==> config.mk <==
export PLATFORM = ihp-sg13g2
export DESIGN_NAME = key_scan
export DESIGN_NICKNAME = d
export VERILOG_FILES = /design/src/rtl/key_scan_pkg.sv /design/src/rtl/key_scan_fifo.sv /design/src/rtl/key_scan.sv
export SDC_FILE = /design/constraint.sdc
export NUM_CORES = 1
export LEC_CHECK = 0
export BUFFER_PORTS_ARGS = -buffer_cell sg13g2_buf_2
export CORE_ASPECT_RATIO = 1.5
export CORE_MARGIN = 25
export CORE_UTILIZATION = 40
export CTS_BUF_LIST = sg13g2_buf_8
export DETAILED_ROUTE_END_ITERATION = 7
export PLACE_DENSITY = 0.67
export SLEW_MARGIN = 10
export SYNTH_ARGS = -nofsm -noshare
export SYNTH_HDL_FRONTEND = slang
export SYNTH_SLANG_ARGS = --single-unit
==> constraint.sdc <==
create_clock -name clk -period 3.33 [get_ports clk]
set_clock_uncertainty 0.05 [all_clocks]
set_input_delay 0.999 -clock clk [delete_from_list [all_inputs] [get_ports clk]]
set_output_delay 0.999 -clock clk [all_outputs]
set_load 0.02 [all_outputs]
==> src/rtl/key_scan_pkg.sv <==
// rtl/key_scan_pkg.sv - shared event type and sizing helpers for key_scan
package key_scan_pkg;

  localparam int SYNC_STAGES = 2;
  localparam int MAX_IW      = 8;

  typedef struct packed {
    logic              press;
    logic [MAX_IW-1:0] idx;
  } evt_t;

  function automatic int idx_width(input int width);
    return (width > 1) ? $clog2(width) : 1;
  endfunction

  function automatic int cnt_width(input int depth);
    return $clog2(depth) + 1;
  endfunction

  // Bits needed to hold the values 0..max_val.
  function automatic int ctr_width(input int max_val);
    return (max_val > 1) ? $clog2(max_val + 1) : 1;
  endfunction

  // Packs an event as {press, idx} with press sitting just above an iw-bit index.
  function automatic logic [MAX_IW:0] evt_pack(input evt_t e, input int iw);
    return ({{MAX_IW{1'b0}}, e.press} << iw) | {1'b0, e.idx};
  endfunction

endpackage

==> src/rtl/key_scan_fifo.sv <==
// rtl/key_scan_fifo.sv - DEPTH x DW synchronous event FIFO with occupancy count
module key_scan_fifo
  import key_scan_pkg::*;
#(
  parameter int  DEPTH = 4,
  parameter int  DW    = 4,
  localparam int CW    = cnt_width(DEPTH),
  localparam int PW    = $clog2(DEPTH)
) (
  input  logic          clk,
  input  logic          rst,
  input  logic          push,
  input  logic [DW-1:0] push_data,
  input  logic          out_ready,
  output logic [DW-1:0] out_data,
  output logic          full,
  output logic          empty,
  output logic [CW-1:0] cnt
);

  logic [DW-1:0] mem_q [DEPTH];
  logic [DW-1:0] mem_d [DEPTH];
  logic [PW-1:0] wr_ptr_q, wr_ptr_d;
  logic [PW-1:0] rd_ptr_q, rd_ptr_d;
  logic [CW-1:0] cnt_q, cnt_d;
  logic          pop, wr_en;

  assign full     = (cnt_q == CW'(DEPTH));
  assign empty    = (cnt_q == '0);
  assign pop      = ~empty & out_ready;
  // A full FIFO still accepts a write when the head leaves in the same cycle.
  assign wr_en    = push & (~full | pop);
  assign out_data = mem_q[rd_ptr_q];
  assign cnt      = cnt_q;

  always_comb begin
    mem_d    = mem_q;
    wr_ptr_d = wr_ptr_q;
    rd_ptr_d = rd_ptr_q;
    if (wr_en) begin
      mem_d[wr_ptr_q] = push_data;
      wr_ptr_d        = wr_ptr_q + PW'(1);
    end
    if (pop) begin
      rd_ptr_d = rd_ptr_q + PW'(1);
    end
    case ({wr_en, pop})
      2'b10:   cnt_d = cnt_q + CW'(1);
      2'b01:   cnt_d = cnt_q - CW'(1);
      default: cnt_d = cnt_q;
    endcase
  end

  always_ff @(posedge clk or posedge rst) begin
    if (rst) begin
      for (int i = 0; i < DEPTH; i++) begin
        mem_q[i] <= '0;
      end
      wr_ptr_q <= '0;
      rd_ptr_q <= '0;
      cnt_q    <= '0;
    end else begin
      mem_q    <= mem_d;
      wr_ptr_q <= wr_ptr_d;
      rd_ptr_q <= rd_ptr_d;
      cnt_q    <= cnt_d;
    end
  end

endmodule

==> src/rtl/key_scan.sv <==
// rtl/key_scan.sv - key line synchroniser, debouncer and press/release event source
// Optional auto-repeat press events are built when KEY_SCAN_REPEAT_EN is defined.
module key_scan
  import key_scan_pkg::*;
#(
  parameter int  WIDTH  = 8,
  parameter int  STEP   = 10,
  parameter int  LEN    = 4,
  parameter int  DEPTH  = 4,
  parameter int  REPEAT = 64,
  localparam int IW     = idx_width(WIDTH),
  localparam int CW     = cnt_width(DEPTH)
) (
  input  logic             clk,
  input  logic             rst,
  input  logic [WIDTH-1:0] key_in,
  output logic [WIDTH-1:0] key_state,
  output logic             evt_valid,
  input  logic             evt_ready,
  output logic [IW:0]      evt_data,
  output logic [CW-1:0]    fifo_cnt
);

  localparam int PSW = ctr_width(STEP - 1);

  logic [WIDTH-1:0] sync_q [SYNC_STAGES];
  logic [WIDTH-1:0] sync_d [SYNC_STAGES];
  logic [PSW-1:0]   presc_q, presc_d;
  logic [7:0]       stab_q [WIDTH];
  logic [7:0]       stab_d [WIDTH];
  logic [WIDTH-1:0] key_state_q, key_state_d;
  logic [WIDTH-1:0] pend_q, pend_d;
  logic [WIDTH-1:0] toggle, push_clr, rep_fire;
  logic             tick, sel_found, push, fifo_full, fifo_empty;
  logic [IW-1:0]    sel_idx;
  logic [IW:0]      push_data;
  evt_t             ev;

  assign tick      = (presc_q == PSW'(STEP - 1));
  assign key_state = key_state_q;
  assign evt_valid = ~fifo_empty;

  always_comb begin
    sync_d[0] = key_in;
    for (int s = 1; s < SYNC_STAGES; s++) begin
      sync_d[s] = sync_q[s-1];
    end
    presc_d = tick ? '0 : presc_q + PSW'(1);

    toggle = '0;
    for (int i = 0; i < WIDTH; i++) begin
      stab_d[i] = stab_q[i];
      if (tick) begin
        if (sync_q[SYNC_STAGES-1][i] == key_state_q[i]) begin
          stab_d[i] = '0;
        end else if (stab_q[i] == 8'(LEN - 1)) begin
          stab_d[i] = '0;
          toggle[i] = 1'b1;
        end else begin
          stab_d[i] = stab_q[i] + 8'd1;
        end
      end
    end
    key_state_d = key_state_q ^ toggle;

    // Lowest-index pending key wins; scanning downward leaves it in sel_idx.
    sel_found = 1'b0;
    sel_idx   = '0;
    for (int i = WIDTH - 1; i >= 0; i--) begin
      if (pend_q[i]) begin
        sel_found = 1'b1;
        sel_idx   = IW'(i);
      end
    end
    push      = sel_found & ~fifo_full;
    push_clr  = push ? (WIDTH'(1) << sel_idx) : '0;
    ev.press  = key_state_q[sel_idx];
    ev.idx    = MAX_IW'(sel_idx);
    push_data = (IW + 1)'(evt_pack(ev, IW));
  end

`ifdef KEY_SCAN_REPEAT_EN
  localparam int RW = ctr_width(REPEAT - 1);

  logic [RW-1:0] rep_q [WIDTH];
  logic [RW-1:0] rep_d [WIDTH];

  always_comb begin
    rep_fire = '0;
    for (int i = 0; i < WIDTH; i++) begin
      rep_d[i] = rep_q[i];
      if (toggle[i] || !key_state_q[i]) begin
        rep_d[i] = '0;
      end else if (tick) begin
        if (rep_q[i] == RW'(REPEAT - 1)) begin
          rep_d[i]    = '0;
          rep_fire[i] = 1'b1;
        end else begin
          rep_d[i] = rep_q[i] + RW'(1);
        end
      end
    end
  end

  always_ff @(posedge clk or posedge rst) begin
    if (rst) begin
      for (int i = 0; i < WIDTH; i++) begin
        rep_q[i] <= '0;
      end
    end else begin
      rep_q <= rep_d;
    end
  end
`else
  // REPEAT is legal only from 1 upward, so this never fires.
  assign rep_fire = {WIDTH{REPEAT < 1}};
`endif

  // A second toggle before the push cancels the first: net level unchanged.
  assign pend_d = ((pend_q & ~push_clr) ^ toggle) | rep_fire;

  always_ff @(posedge clk or posedge rst) begin
    if (rst) begin
      for (int s = 0; s < SYNC_STAGES; s++) begin
        sync_q[s] <= '0;
      end
      for (int i = 0; i < WIDTH; i++) begin
        stab_q[i] <= '0;
      end
      presc_q     <= '0;
      key_state_q <= '0;
      pend_q      <= '0;
    end else begin
      sync_q      <= sync_d;
      stab_q      <= stab_d;
      presc_q     <= presc_d;
      key_state_q <= key_state_d;
      pend_q      <= pend_d;
    end
  end

  key_scan_fifo #(
    .DEPTH (DEPTH),
    .DW    (IW + 1)
  ) u_fifo (
    .clk       (clk),
    .rst       (rst),
    .push      (push),
    .push_data (push_data),
    .out_ready (evt_ready),
    .out_data  (evt_data),
    .full      (fifo_full),
    .empty     (fifo_empty),
    .cnt       (fifo_cnt)
  );

endmodule
-- Word level (Yosys, flattened, before mapping)
Cells that the tools add are included.
- add/subtract/negate cells: 13
- $mul: 0
- divide/modulo/power cells: 0
- magnitude comparators: 4
- equality and inequality tests: 20
- shift-type cells: 1
- muxes and demuxes: 67
- bitwise gates (word level): 13
- reductions and logical operators: 3
- operators by type and width (operator ; number):
    two-way mux 8 bit ; 17
    adder 8 x 1 -> 8 bit (second input constant) ; 8
    equality test 8 x 2 -> 1 bit (second input constant) ; 8
    two-way mux 1 bit ; 33
    two-way mux 3 bit ; 8
    bitwise mux 16 bit ; 1
    two-way mux 4 bit ; 4
    XOR 8 bit ; 2
    AND 8 bit ; 1
    binary-select mux 4 bit (select 2 bit) ; 1
    demux 4 bit (select 2 bit) ; 1
    equality test 1 bit ; 8
    NOT 8 bit ; 1
    left shift 1 x 3 -> 8 bit (first input constant) ; 1
    >= comparator 3 bit (second input constant) ; 2
    NOT 2 -> 3 bit ; 2
    case mux 3 bit (2 select lines) ; 1
    adder 2 x 1 -> 2 bit (second input constant) ; 2
    adder 4 x 1 -> 4 bit (second input constant) ; 1
    equality test 4 bit (second input constant) ; 1
    less-than comparator 3 x 4 -> 1 bit (second input constant) ; 1
    OR 4 x 3 -> 4 bit ; 1
    adder 3 x 1 -> 3 bit (second input constant) ; 1
    AND 1 bit ; 3
    11 further kinds ; 12
- bits in registers: 123
- bits in latches: 0
- bits in writable memories: 0
- bits in read-only memories: 0
- bits of input ports: 11
- output and inout bits: 16
- word-level logic and storage cells: 141
- memories: 0

-- Depth between registers and ports, before layout
Gate-level depths: netlist of the first run.
- depth in word-level cells: 13
- mapped depth: 9
- gate-level depth less buffers: 6

-- By module
Synthesis of the first run repeated with hierarchy kept, for this count alone.
- cell total of the unflattened synthesis: 600
- area total of the unflattened synthesis: 10902.6 µm²
- by module, submodules not included (module ; times used ; cells an instance ; area each (µm²) ; sequential area each (µm²)):
    key_scan ; 1 ; 510 ; 8885.0 ; 4898.9
    key_scan_fifo ; 1 ; 90 ; 2017.6 ; 1126.7

-- Worst setup path before layout of the first run
No wires, ideal clock.
- path type: flip-flop to output port
- start point: register u_fifo.rd_ptr_q[0]
- end point: output evt_data[2]
- arrival time: 635 ps
- required time: 2281 ps
- slack: 1646 ps
- cell stages (with the launch flop): 3
- buffers on the path: 1
- cells stage by stage: dfrbpq_1 buf_1 mux4_1
- cells in the longest elaborated chain, start to end: 4
- RTL lines (element ; RTL line ; text):
    from (decl) ; key_scan_fifo.sv:24 ; logic [PW-1:0] rd_ptr_q, rd_ptr_d;
    from (signal assigned) ; key_scan_fifo.sv:65 ; rd_ptr_q <= rd_ptr_d;
    NOT 2 -> 3 bit (not written as such) ; key_scan_fifo.sv:33 ; assign out_data = mem_q[rd_ptr_q];
    binary-select mux 4 bit (select 2 bit) ; key_scan_fifo.sv:33 ;
    two-way mux 4 bit (not written as such) (2 in series) ; key_scan_fifo.sv:33 ;
    to (decl) ; key_scan.sv:20 ; output logic [IW:0] evt_data,
Every way passes these cells. The select of a mux whose other input is x is not followed.

-- Worst setup path after layout of the first run
Ends and elaborated chain as after synthesis.

==> flow_metrics.env, run 1 <==
export IMPL_drc=0
export IMPL_clock_latency_ns=0.30
export IMPL_ant_nets=0
export IMPL_root_buffer="buf_8"
export IMPL_taps=0
export IMPL_regToRegSetupSlack_ns=1.61
export IMPL_viasPerCell=6.58
export IMPL_tritoncts="done"
export IMPL_dp_cells=652
export IMPL_htree_levels=5
export IMPL_synth_nets=632
export IMPL_vias=4644
export IMPL_synth_seq_area_share_pct=54.9
export IMPL_clock_path_buffers=3
export IMPL_relSlewSlack_pct=85.7
export IMPL_setup_viol=0
export IMPL_hold_depth=0
export IMPL_worstSetupPathType="reg2out"
export IMPL_worstPathArrival_ns=0.99
export IMPL_row_count=53
export IMPL_ys_ff_latch=123
export IMPL_drv_slew=0
export IMPL_drtPass1Iterations=4
export IMPL_fp_dieW_um=185
export IMPL_hpwl_um=13100
export IMPL_area_delta_synth_final_pct=12.6
export IMPL_dpl_cell_area_um2=11200
export IMPL_grt_max_degree=17
export IMPL_path_buf_inv=1
export IMPL_p_leak_nw=981
export IMPL_critPathMaxStageDelay_ns=0.31
export IMPL_fin_nets=714
export IMPL_grt_overflow_total=0
export IMPL_synth_cell_area_um2=11000
export IMPL_core_area_um2=26900
export IMPL_postCtsHoldBufs=0
export IMPL_cp_max_fo=6
export IMPL_min_period_over_period_pct=61.2
export IMPL_tightest_slew_ns=0.360
export IMPL_stdcell_area_um2=12400
export IMPL_yosysWarnings=1
export IMPL_routabilityCongestion=0.498
export IMPL_post_cts_resized=0
export IMPL_yosysTopAreaCell="dfrbpq_1"
export IMPL_drv_fanout=1
export IMPL_path_clk_slew_ns=0.02
export IMPL_crit_slowest_cell="dfrbpq_1"
export IMPL_ys_dominant_reg_cell="dfrbpq_1"
export IMPL_die_area_um2=46900
export IMPL_rsz0062_at_grt="false"
export IMPL_antennaDiodeCount=0
export IMPL_hold_end="sync_q[0]"
export IMPL_critical_path_top_delay_family="flip-flops"
export IMPL_ios=27
export IMPL_grt_pass1_wl_um=29200
export IMPL_routed_wl_um=17900
export IMPL_initial_utilization_pct=40.8
export IMPL_status="complete, but fails checks"
export IMPL_hold_class="reg2reg"
export IMPL_antenna_found_initial=0
export IMPL_synth_cells=621
export IMPL_r2r_end="stab_q[18]"
export IMPL_grt_pass1_vias=4564
export IMPL_stdcell_count=706
export IMPL_drt_wirelength_per_cell_um=25.3
export IMPL_synth_top_area_share_pct=54.9
export IMPL_r2r_start="presc_q[0]"
export IMPL_cts_setup_buffers=0
export IMPL_start_kind="register"
export IMPL_finalCriticalPeriod_ns=2.04
export IMPL_violations="fanout limit"
export IMPL_grt_util_all_layers_pct=5.34
export IMPL_avgSynthCellArea_um2=17.7
export IMPL_die_y_um=253
export IMPL_maxCapViolCount=0
export IMPL_yosys_top_cells_area="dfrbpq_1 55%, o21ai_1 8.3%, nand2_1 4.6%"
export IMPL_cts_sinks=123
export IMPL_crit_chain="mux4_1, buf_2"
export IMPL_drive_above_1_share_pct=13.2
export IMPL_fmax_mhz=491
export IMPL_cp_end_kind="output port"
export IMPL_r2r_cells=8
export IMPL_finish_utilization_pct=46.0
export IMPL_hold_viol_final=0
export IMPL_power_density_nw_per_um2=343
export IMPL_drtIter0Drc=256
export IMPL_cts_buffers=49
export IMPL_holdCritStartpoint="sync_d[0]"
export IMPL_yosysUniqueCellTypes=35
export IMPL_final_setup_tns_ns=0
export IMPL_portBuffers=26
export IMPL_worstPathRequired_ns=2.28
export IMPL_ir_drop_mv=2.55
## per-layer routing
metal | global-route usage, % | routed length, µm | up-vias
Metal5 | 0 | 0 | -
Metal4 | 0.0940 | 498 | 0
Metal3 | 7.23 | 7020 | 125
Metal2 | 14.8 | 10400 | 2105
Metal1 | - | - | 2414
## worst max path at each step
| stage | from | cells after the start | to |
|---|---|---|---|
| floorplan | rst | 1 | key_state[0] |
| global placement | rst | 5 | stab_q[58] |
| detailed placement | rst | 5 | stab_q[59] |
| CTS | u_fifo.rd_ptr_q[0] | 2 | evt_data[2] |
| global route | u_fifo.rd_ptr_q[0] | 2 | evt_data[2] |
| finish | u_fifo.rd_ptr_q[0] | 2 | evt_data[2] |
## flip-flops by register name (all words and copies together), names as in the netlist
register and count:
presc_q 4, stab_q 64, sync_d 8, key_state 8, pend_q 8, u_fifo.mem_q 16, sync_q 8, u_fifo.cnt 3
u_fifo.wr_ptr_q 2, u_fifo.rd_ptr_q 2
## where the power goes
group	switching, mW	internal (mW)	total, mW
registers	0.0847	2.19	2.28
logic	0.198	0.204	0.402
clock network	0.492	1.08	1.57
## cells in the final DEF, fill, tap and decap left out, drive strengths merged, types with 6 or more instances in the layout
cell type,synthesis,routed
xor2,14,14
and4,7,7
nand3b,9,9
dfrbpq,123,123
nand2,69,69
nor2,58,58
inv,17,22
and2,12,12
nand2b,18,18
or2,6,6
a22oi,6,6
o21ai,100,100
nand3,32,32
buf,34,114
a21oi,21,21
mux2,21,21
nor2b,16,16
xnor2,21,21
nor4,11,11
nor3,10,10
## kinds of logic (layout without fill, tap and decap cells)
kind of cell,after synthesis,in the layout,share of synthesized area (%)
buf+inv,51,136,3.73
compound gates,133,133,11.4
simple gates,254,254,20.5
mux,25,25,4.87
xor+xnor,35,35,4.63
flops,123,123,54.9
## synth_stat cells (2+ instances only)
library cell	count
nand2b_2	2
buf_1	19
nor2_2	9
and4_1	7
nor2_1	49
a221oi_1	5
mux4_1	4
nand2b_1	16
buf_2	9
nor3_2	2
nor3_1	8
buf_4	5
mux2_1	20
o21ai_1	100
xor2_1	14
and2_1	12
a22oi_1	6
and3_1	5
nand3b_1	9
xnor2_1	21
a21oi_1	21
inv_1	16
nand2_1	69
nand3_1	32
dfrbpq_1	123
or2_1	6
nor2b_1	15
nor4_1	10
## through the flow
step | setup WS (ns) | power, mW | hold slack, ns
floorplan | 0.994 | 2.59 | 0.134
global placement | 1.26 | 2.68 | 0.134
detailed placement | 1.24 | 2.70 | 0.134
CTS | 1.26 | 4.27 | 0.140
global route | 1.20 | 4.40 | 0.144
finish | 1.29 | 4.25 | 0.140
## layout make-up
class | instances | area, µm²
Clock buffer | 49 | 1160
Inverter | 17 | 96.2
Timing Repair Buffer | 65 | 519
Fill cell | 1581 | 14600
Sequential cell | 123 | 6030
Multi-Input combinational cell | 447 | 4550
Clock inverter | 5 | 27.2
No activity file was read; power rests on OpenSTA's default activity.
==> run 2: changes to the inputs <==
--- a/config.mk
+++ b/config.mk
@@ -5,13 +5,14 @@
 export SDC_FILE = /design/constraint.sdc
 export NUM_CORES = 1
 export LEC_CHECK = 0
+export ABC_AREA = 1
 export BUFFER_PORTS_ARGS = -buffer_cell sg13g2_buf_2
 export CORE_ASPECT_RATIO = 1.5
 export CORE_MARGIN = 25
 export CORE_UTILIZATION = 40
 export CTS_BUF_LIST = sg13g2_buf_8
 export DETAILED_ROUTE_END_ITERATION = 7
-export PLACE_DENSITY = 0.67
+export PLACE_DENSITY = 0.65
 export SLEW_MARGIN = 10
 export SYNTH_ARGS = -nofsm -noshare
 export SYNTH_HDL_FRONTEND = slang
==> constraint.sdc (replaced) <==
create_clock -name clk -period 2 [get_ports clk]
set_clock_uncertainty 0.05 [all_clocks]
set_input_delay 0.6 -clock clk [delete_from_list [all_inputs] [get_ports clk]]
set_output_delay 0.6 -clock clk [all_outputs]
set_load 0.02 [all_outputs]
==> run 2 against run 1 <==
Effect of this change: the flow still finishes with violations (fanout limit); synthesized cell count increased by 5.8%; synthesized area decreased by 2.9%; worst hold slack about the same; clock power increased by 66%; flip-flop and latch count unchanged; non-clock buffer count unchanged; sequential share of layout area increased by 0.52 points; critical endpoint is now evt_data[1].
==> flow_metrics.env, run 2 <==
export IMPL_power_density_nw_per_um2=601
export IMPL_yosysUniqueCellTypes=34
export IMPL_nFillCells=1512
export IMPL_worstPathArrival_ns=1.00
export IMPL_synth_cells=657
export IMPL_cp_max_fo=8
export IMPL_yosysMostFrequentCell="dfrbpq_1"
export IMPL_r2r_start="presc_q[0]"
export IMPL_viasPerCell=6.11
export IMPL_min_period_over_period_pct=82.6
export IMPL_synth_cell_area_um2=10700
export IMPL_ios=27
export IMPL_stdcell_count=766
export IMPL_antenna_found_initial=0
export IMPL_grt_pass1_wl_um=29000
export IMPL_fin_nets=774
export IMPL_taps=0
export IMPL_ys_dominant_reg_cell="dfrbpq_1"
export IMPL_grt_max_degree=17
export IMPL_avgSynthCellArea_um2=16.2
export IMPL_hpwl_um=13400
export IMPL_crit_cells=5
export IMPL_routed_wl_um=17600
export IMPL_r2r_cells=7
export IMPL_crit_slowest_cell="dfrbpq_1"
export IMPL_fp_dieW_um=183
export IMPL_largest_reg_flops=64
export IMPL_area_delta_synth_final_pct=14.8
export IMPL_drc=0
export IMPL_finalCriticalPeriod_ns=1.65
export IMPL_grt_util_all_layers_pct=5.45
export IMPL_tritoncts="done"
export IMPL_final_setup_tns_ns=0
export IMPL_path_clk_slew_ns=0.02
export IMPL_synth_top_area_share_pct=56.5
export IMPL_initial_utilization_pct=41.0
export IMPL_drive_above_1_share_pct=16.1
export IMPL_top_register="stab_q"
export IMPL_preCtsSetupSlack_ns=0.491
export IMPL_critPathLaunch="u_fifo.rd_ptr_q[0]"
export IMPL_yosysTopAreaCell="dfrbpq_1"
export IMPL_ant_nets=0
export IMPL_drt_wirelength_per_cell_um=23.0
export IMPL_drtPass1Iterations=4
export IMPL_grt_overflow_total=0
export IMPL_ys_ff_latch=123
export IMPL_postCtsHoldBufs=0
export IMPL_setup_viol=0
export IMPL_worstSetupPathType="reg2out"
export IMPL_r2r_end="stab_q[33]"
export IMPL_die_area_um2=45800
export IMPL_p_leak_nw=938
export IMPL_ir_drop_mv=6.34
export IMPL_yosys_top_cells_count="123 x dfrbpq_1, 89 x inv_1, 78 x nand2_1, 78 x nor2_1, 50 x a21oi_1"
export IMPL_reg_top3="stab_q: 64 flops, u_fifo.mem_q: 16 flops"
export IMPL_drv_slew=0
export IMPL_synth_nets=668
export IMPL_grt_pass1_vias=4595
export IMPL_path_buf_inv=3
export IMPL_crit_chain="inv_1, buf_1, nand2_1, a22oi_1, buf_2"
export IMPL_yosysWarnings=1
export IMPL_clock_path_buffers=3
export IMPL_routabilityCongestion=0.494
export IMPL_cts_buffers=49
export IMPL_drv_fanout=1
export IMPL_worstPathRequired_ns=1.35
export IMPL_tightest_slew_ns=0.270
export IMPL_regToRegSetupSlack_ns=0.49
export IMPL_row_count=52
export IMPL_hold_class="reg2reg"
export IMPL_crit_end="evt_data[1]"
export IMPL_maxCapViolCount=0
export IMPL_dp_cells=712
export IMPL_layout_setup_ws_ns=0.349
export IMPL_antennaDiodeCount=0
export IMPL_relSlewSlack_pct=89.2
export IMPL_hold_viol_final=0
export IMPL_drtIter0Drc=270
export IMPL_post_cts_resized=0
export IMPL_hold_depth=0
export IMPL_final_cell_mix="123 x dfrbpq_1, 93 x inv_1, 78 x nor2_1, 78 x nand2_1, 50 x a21oi_1"
export IMPL_htree_levels=5
export IMPL_yosys_top_cells_area="dfrbpq_1 57%, nand2_1 5.3%, nor2_1 5.3%"
export IMPL_rsz0062_at_grt="false"
export IMPL_layout_commonest_cell="dfrbpq_1"
export IMPL_start_kind="register"
export IMPL_fmax_mhz=606
export IMPL_portBuffers=26
export IMPL_cts_setup_buffers=0
export IMPL_cts_sinks=123
export IMPL_synth_seq_area_share_pct=56.5
export IMPL_status="complete, but fails checks"
export IMPL_vias=4678
export IMPL_core_area_um2=26000
export IMPL_violations="fanout limit"
export IMPL_die_y_um=250
export IMPL_root_buffer="buf_8"
export IMPL_cp_end_kind="output port"
export IMPL_clock_latency_ns=0.30
export IMPL_critPathMaxStageDelay_ns=0.19
export IMPL_critical_path_top_delay_family="buffers and inverters"
[run 2: metal layers]
metal   track usage [%]  vias to the layer above  wire length [µm]
Metal2             15.5                     2096             10400
Metal3             7.17                      130              6610
Metal1                -                     2452                 -
Metal4            0.167                        0               613
Metal5                0                        -                 0
[run 2: kinds of logic after synthesis]
family / synth area share [%]
flops: 56.5
buf+inv: 6.52
simple gates: 22.5
xor+xnor: 4.49
mux: 0.170
compound gates: 9.78
[run 2: cell type report]
| cell class | count | area (µm²) | share of cell area (%) |
|---|---|---|---|
| Clock inverter | 5 | 27.2 | 0.222 |
| Inverter | 97 | 555 | 4.54 |
| Sequential cell | 123 | 6030 | 49.2 |
| Timing Repair Buffer | 65 | 533 | 4.36 |
| Clock buffer | 49 | 1160 | 9.44 |
| Multi-Input combinational cell | 427 | 3940 | 32.2 |
[run 2: stage by stage]
step	power (mW)	utilization (%)	instance area (µm²)	hold slack (ns)
detailed placement	4.77	42.5	11100	0.134
global route	7.65	47.0	12200	0.145
CTS	7.41	47.0	12200	0.141
global placement	4.73	42.4	11000	0.134
floorplan	4.48	-	10700	0.134
finish	7.36	47.0	12200	0.140
[run 2: how the worst min path moves through the flow]
stage              start   endpoint  slack [ns]
3_3_place_gp   sync_d[3]  sync_q[3]        0.13
2_1_floorplan  sync_d[0]  sync_q[0]        0.13
6_report       sync_d[5]  sync_q[5]        0.14
3_5_place_dp   sync_d[5]  sync_q[5]        0.13
4_1_cts        sync_d[5]  sync_q[5]        0.14
5_1_grt        sync_d[5]  sync_q[5]        0.15
[run 2: where the power goes]
| group | switching, mW | internal [mW] | total, mW |
|---|---|---|---|
| Clock | 0.820 | 1.79 | 2.61 |
| Sequential | 0.131 | 3.73 | 3.86 |
| Combinational | 0.555 | 0.328 | 0.883 |
| Total | 1.51 | 5.85 | 7.36 |
[run 2: worst reg2reg max path, stage delays in order, from the launching register on]
cell      delay, ns
dfrbpq_1       0.22
inv_4          0.04
nor4_2         0.25
buf_1          0.24
buf_1          0.19
buf_1          0.21
buf_1          0.13
o21ai_1        0.07
==> run 3: changes to the inputs <==
==> constraint.sdc (replaced) <==
create_clock -name clk -period 1.7 [get_ports clk]
set_clock_uncertainty 0.05 [all_clocks]
set_input_delay 0.51 -clock clk [delete_from_list [all_inputs] [get_ports clk]]
set_output_delay 0.51 -clock clk [all_outputs]
set_load 0.02 [all_outputs]
==> run 3 against run 2 <==
Effect of this change: the run still ends with fanout limit unresolved; die area did not move; first-iteration DRC count fell by 10%; worst setup slack got worse by 0.23 ns; count of clock-buffer cells in the layout did not move; worst hold slack improved by 0.00087 ns; via count fell by 1.2%; wire length fell by 3.5%; largest cell class unchanged; combinational power rose by 18%; sequential share of layout area fell by 0.16 points; core utilization rose by 0.15 points.
==> flow_metrics.env, run 3 (synthesis gave the netlist of run 2 again) <==
export IMPL_status="complete, but fails checks"
export IMPL_violations="fanout limit"
export IMPL_relSlewSlack_pct=88.4
export IMPL_fmax_mhz=632
export IMPL_ant_nets=0
export IMPL_largest_reg_flops=64
export IMPL_fp_dieW_um=183
export IMPL_fin_nets=777
export IMPL_area_delta_synth_final_pct=15.2
export IMPL_core_area_um2=26000
export IMPL_antenna_found_initial=0
export IMPL_top_register="stab_q"
export IMPL_power_density_nw_per_um2=705
export IMPL_grt_util_all_layers_pct=5.25
export IMPL_worstPathRequired_ns=1.14
export IMPL_path_clk_slew_ns=0.02
export IMPL_taps=0
export IMPL_routabilityCongestion=0.501
export IMPL_rsz0062_at_grt="false"
export IMPL_regToRegSetupSlack_ns=0.25
export IMPL_antennaDiodeCount=0
export IMPL_hold_class="reg2reg"
export IMPL_cts_sinks=123
export IMPL_start_kind="register"
export IMPL_grt_pass1_vias=4562
export IMPL_layout_commonest_cell="dfrbpq_1"
export IMPL_viasPerCell=6.01
export IMPL_p_leak_nw=930
export IMPL_cp_end_kind="output port"
export IMPL_ios=27
export IMPL_drtPass1Iterations=4
export IMPL_reg_top3="stab_q: 64 flops, u_fifo.mem_q: 16 flops"
export IMPL_postCtsHoldBufs=0
export IMPL_dp_cells=715
export IMPL_initial_utilization_pct=41.0
export IMPL_row_count=52
export IMPL_vias=4621
export IMPL_worstSetupPathType="reg2out"
export IMPL_tightest_slew_ns=0.291
export IMPL_min_period_over_period_pct=93.0
export IMPL_grt_max_degree=17
export IMPL_drtIter0Drc=242
export IMPL_grt_overflow_total=0
export IMPL_stdcell_count=769
export IMPL_post_cts_resized=0
export IMPL_maxCapViolCount=0
export IMPL_wl_metal4_um=455
export IMPL_cts_setup_buffers=0
export IMPL_finish_utilization_pct=47.2
export IMPL_routed_wl_um=17000
export IMPL_drive_above_1_share_pct=16.3
export IMPL_whs_ns=0.141
export IMPL_final_setup_tns_ns=0
export IMPL_dpl_cell_area_um2=11100
export IMPL_clock_latency_ns=0.30
export IMPL_die_y_um=250
export IMPL_drc=0
export IMPL_wl_metal3_um=6550
export IMPL_ir_drop_mv=18.5
export IMPL_htree_levels=5
export IMPL_cp_max_fo=8
export IMPL_root_buffer="buf_8"
export IMPL_metal2Wirelength_um=10000
export IMPL_drv_slew=0
export IMPL_setup_viol=0
export IMPL_drv_fanout=1
export IMPL_final_cell_mix="123 x dfrbpq_1, 93 x inv_1, 78 x nor2_1, 78 x nand2_1, 50 x a21oi_1"
export IMPL_portBuffers=26
export IMPL_tritoncts="done"
export IMPL_stdcell_area_um2=12300
export IMPL_cts_buffers=49
export IMPL_grt_pass1_wl_um=27900
export IMPL_die_area_um2=45800
export IMPL_worstPathArrival_ns=1.02
export IMPL_clock_path_buffers=3
export IMPL_finalCriticalPeriod_ns=1.58
export IMPL_hpwl_um=12700
export IMPL_drt_wirelength_per_cell_um=22.1
export IMPL_hold_viol_final=0
[run 3: final cells by class]
class                           count  area, µm²
Fill cell                        1533      13800
Sequential cell                   123       6030
Multi-Input combinational cell    427       3940
Clock buffer                       49       1160
Timing Repair Buffer               68        570
Inverter                           97        559
Clock inverter                      5       27.2
[run 3: per-layer routing]
metal | vias to the layer above | share of wire [%] | global-route usage, %
Metal1 | 2462 | - | -
Metal2 | 2055 | 59 | 14.7
Metal3 | 104 | 38 | 7.06
Metal4 | 0 | 2.7 | 0.147
Metal5 | - | 0 | 0
[run 3: where the power goes]
group | total, mW | switching [mW] | internal (mW)
clock network | 3.07 | 0.963 | 2.11
logic | 1.04 | 0.647 | 0.388
registers | 4.54 | 0.157 | 4.39
total | 8.65 | 1.77 | 6.89
[run 3: stage by stage]
| step | power (mW) | setup WS [ns] |
|---|---|---|
| finish | 8.65 | 0.119 |
| global route | 9.00 | 0.0183 |
| detailed placement | 5.61 | 0.245 |
| CTS | 8.71 | 0.0979 |
| floorplan | 5.27 | 0.399 |
| global placement | 5.57 | 0.334 |
[run 3: path summary, 6_finish.rpt]
path / from / cells after the start / end
max in group asynchronous: rst / 4 / u_fifo.cnt[1]
hold reg to reg: sync_d[3] / 0 / sync_q[3]
min in group asynchronous: rst / 2 / stab_q[63]
hold / removal: sync_d[3] / 0 / sync_q[3]
setup / recovery: u_fifo.rd_ptr_q[0] / 4 / evt_data[0]
setup reg to reg: presc_q[0] / 8 / pend_q[1]
[run 3: critical path: stages (launching register included)]
cell and delay, ns:
dfrbpq_1 0.20, buf_1 0.17, a21oi_1 0.12, a22oi_1 0.10, buf_2 0.13
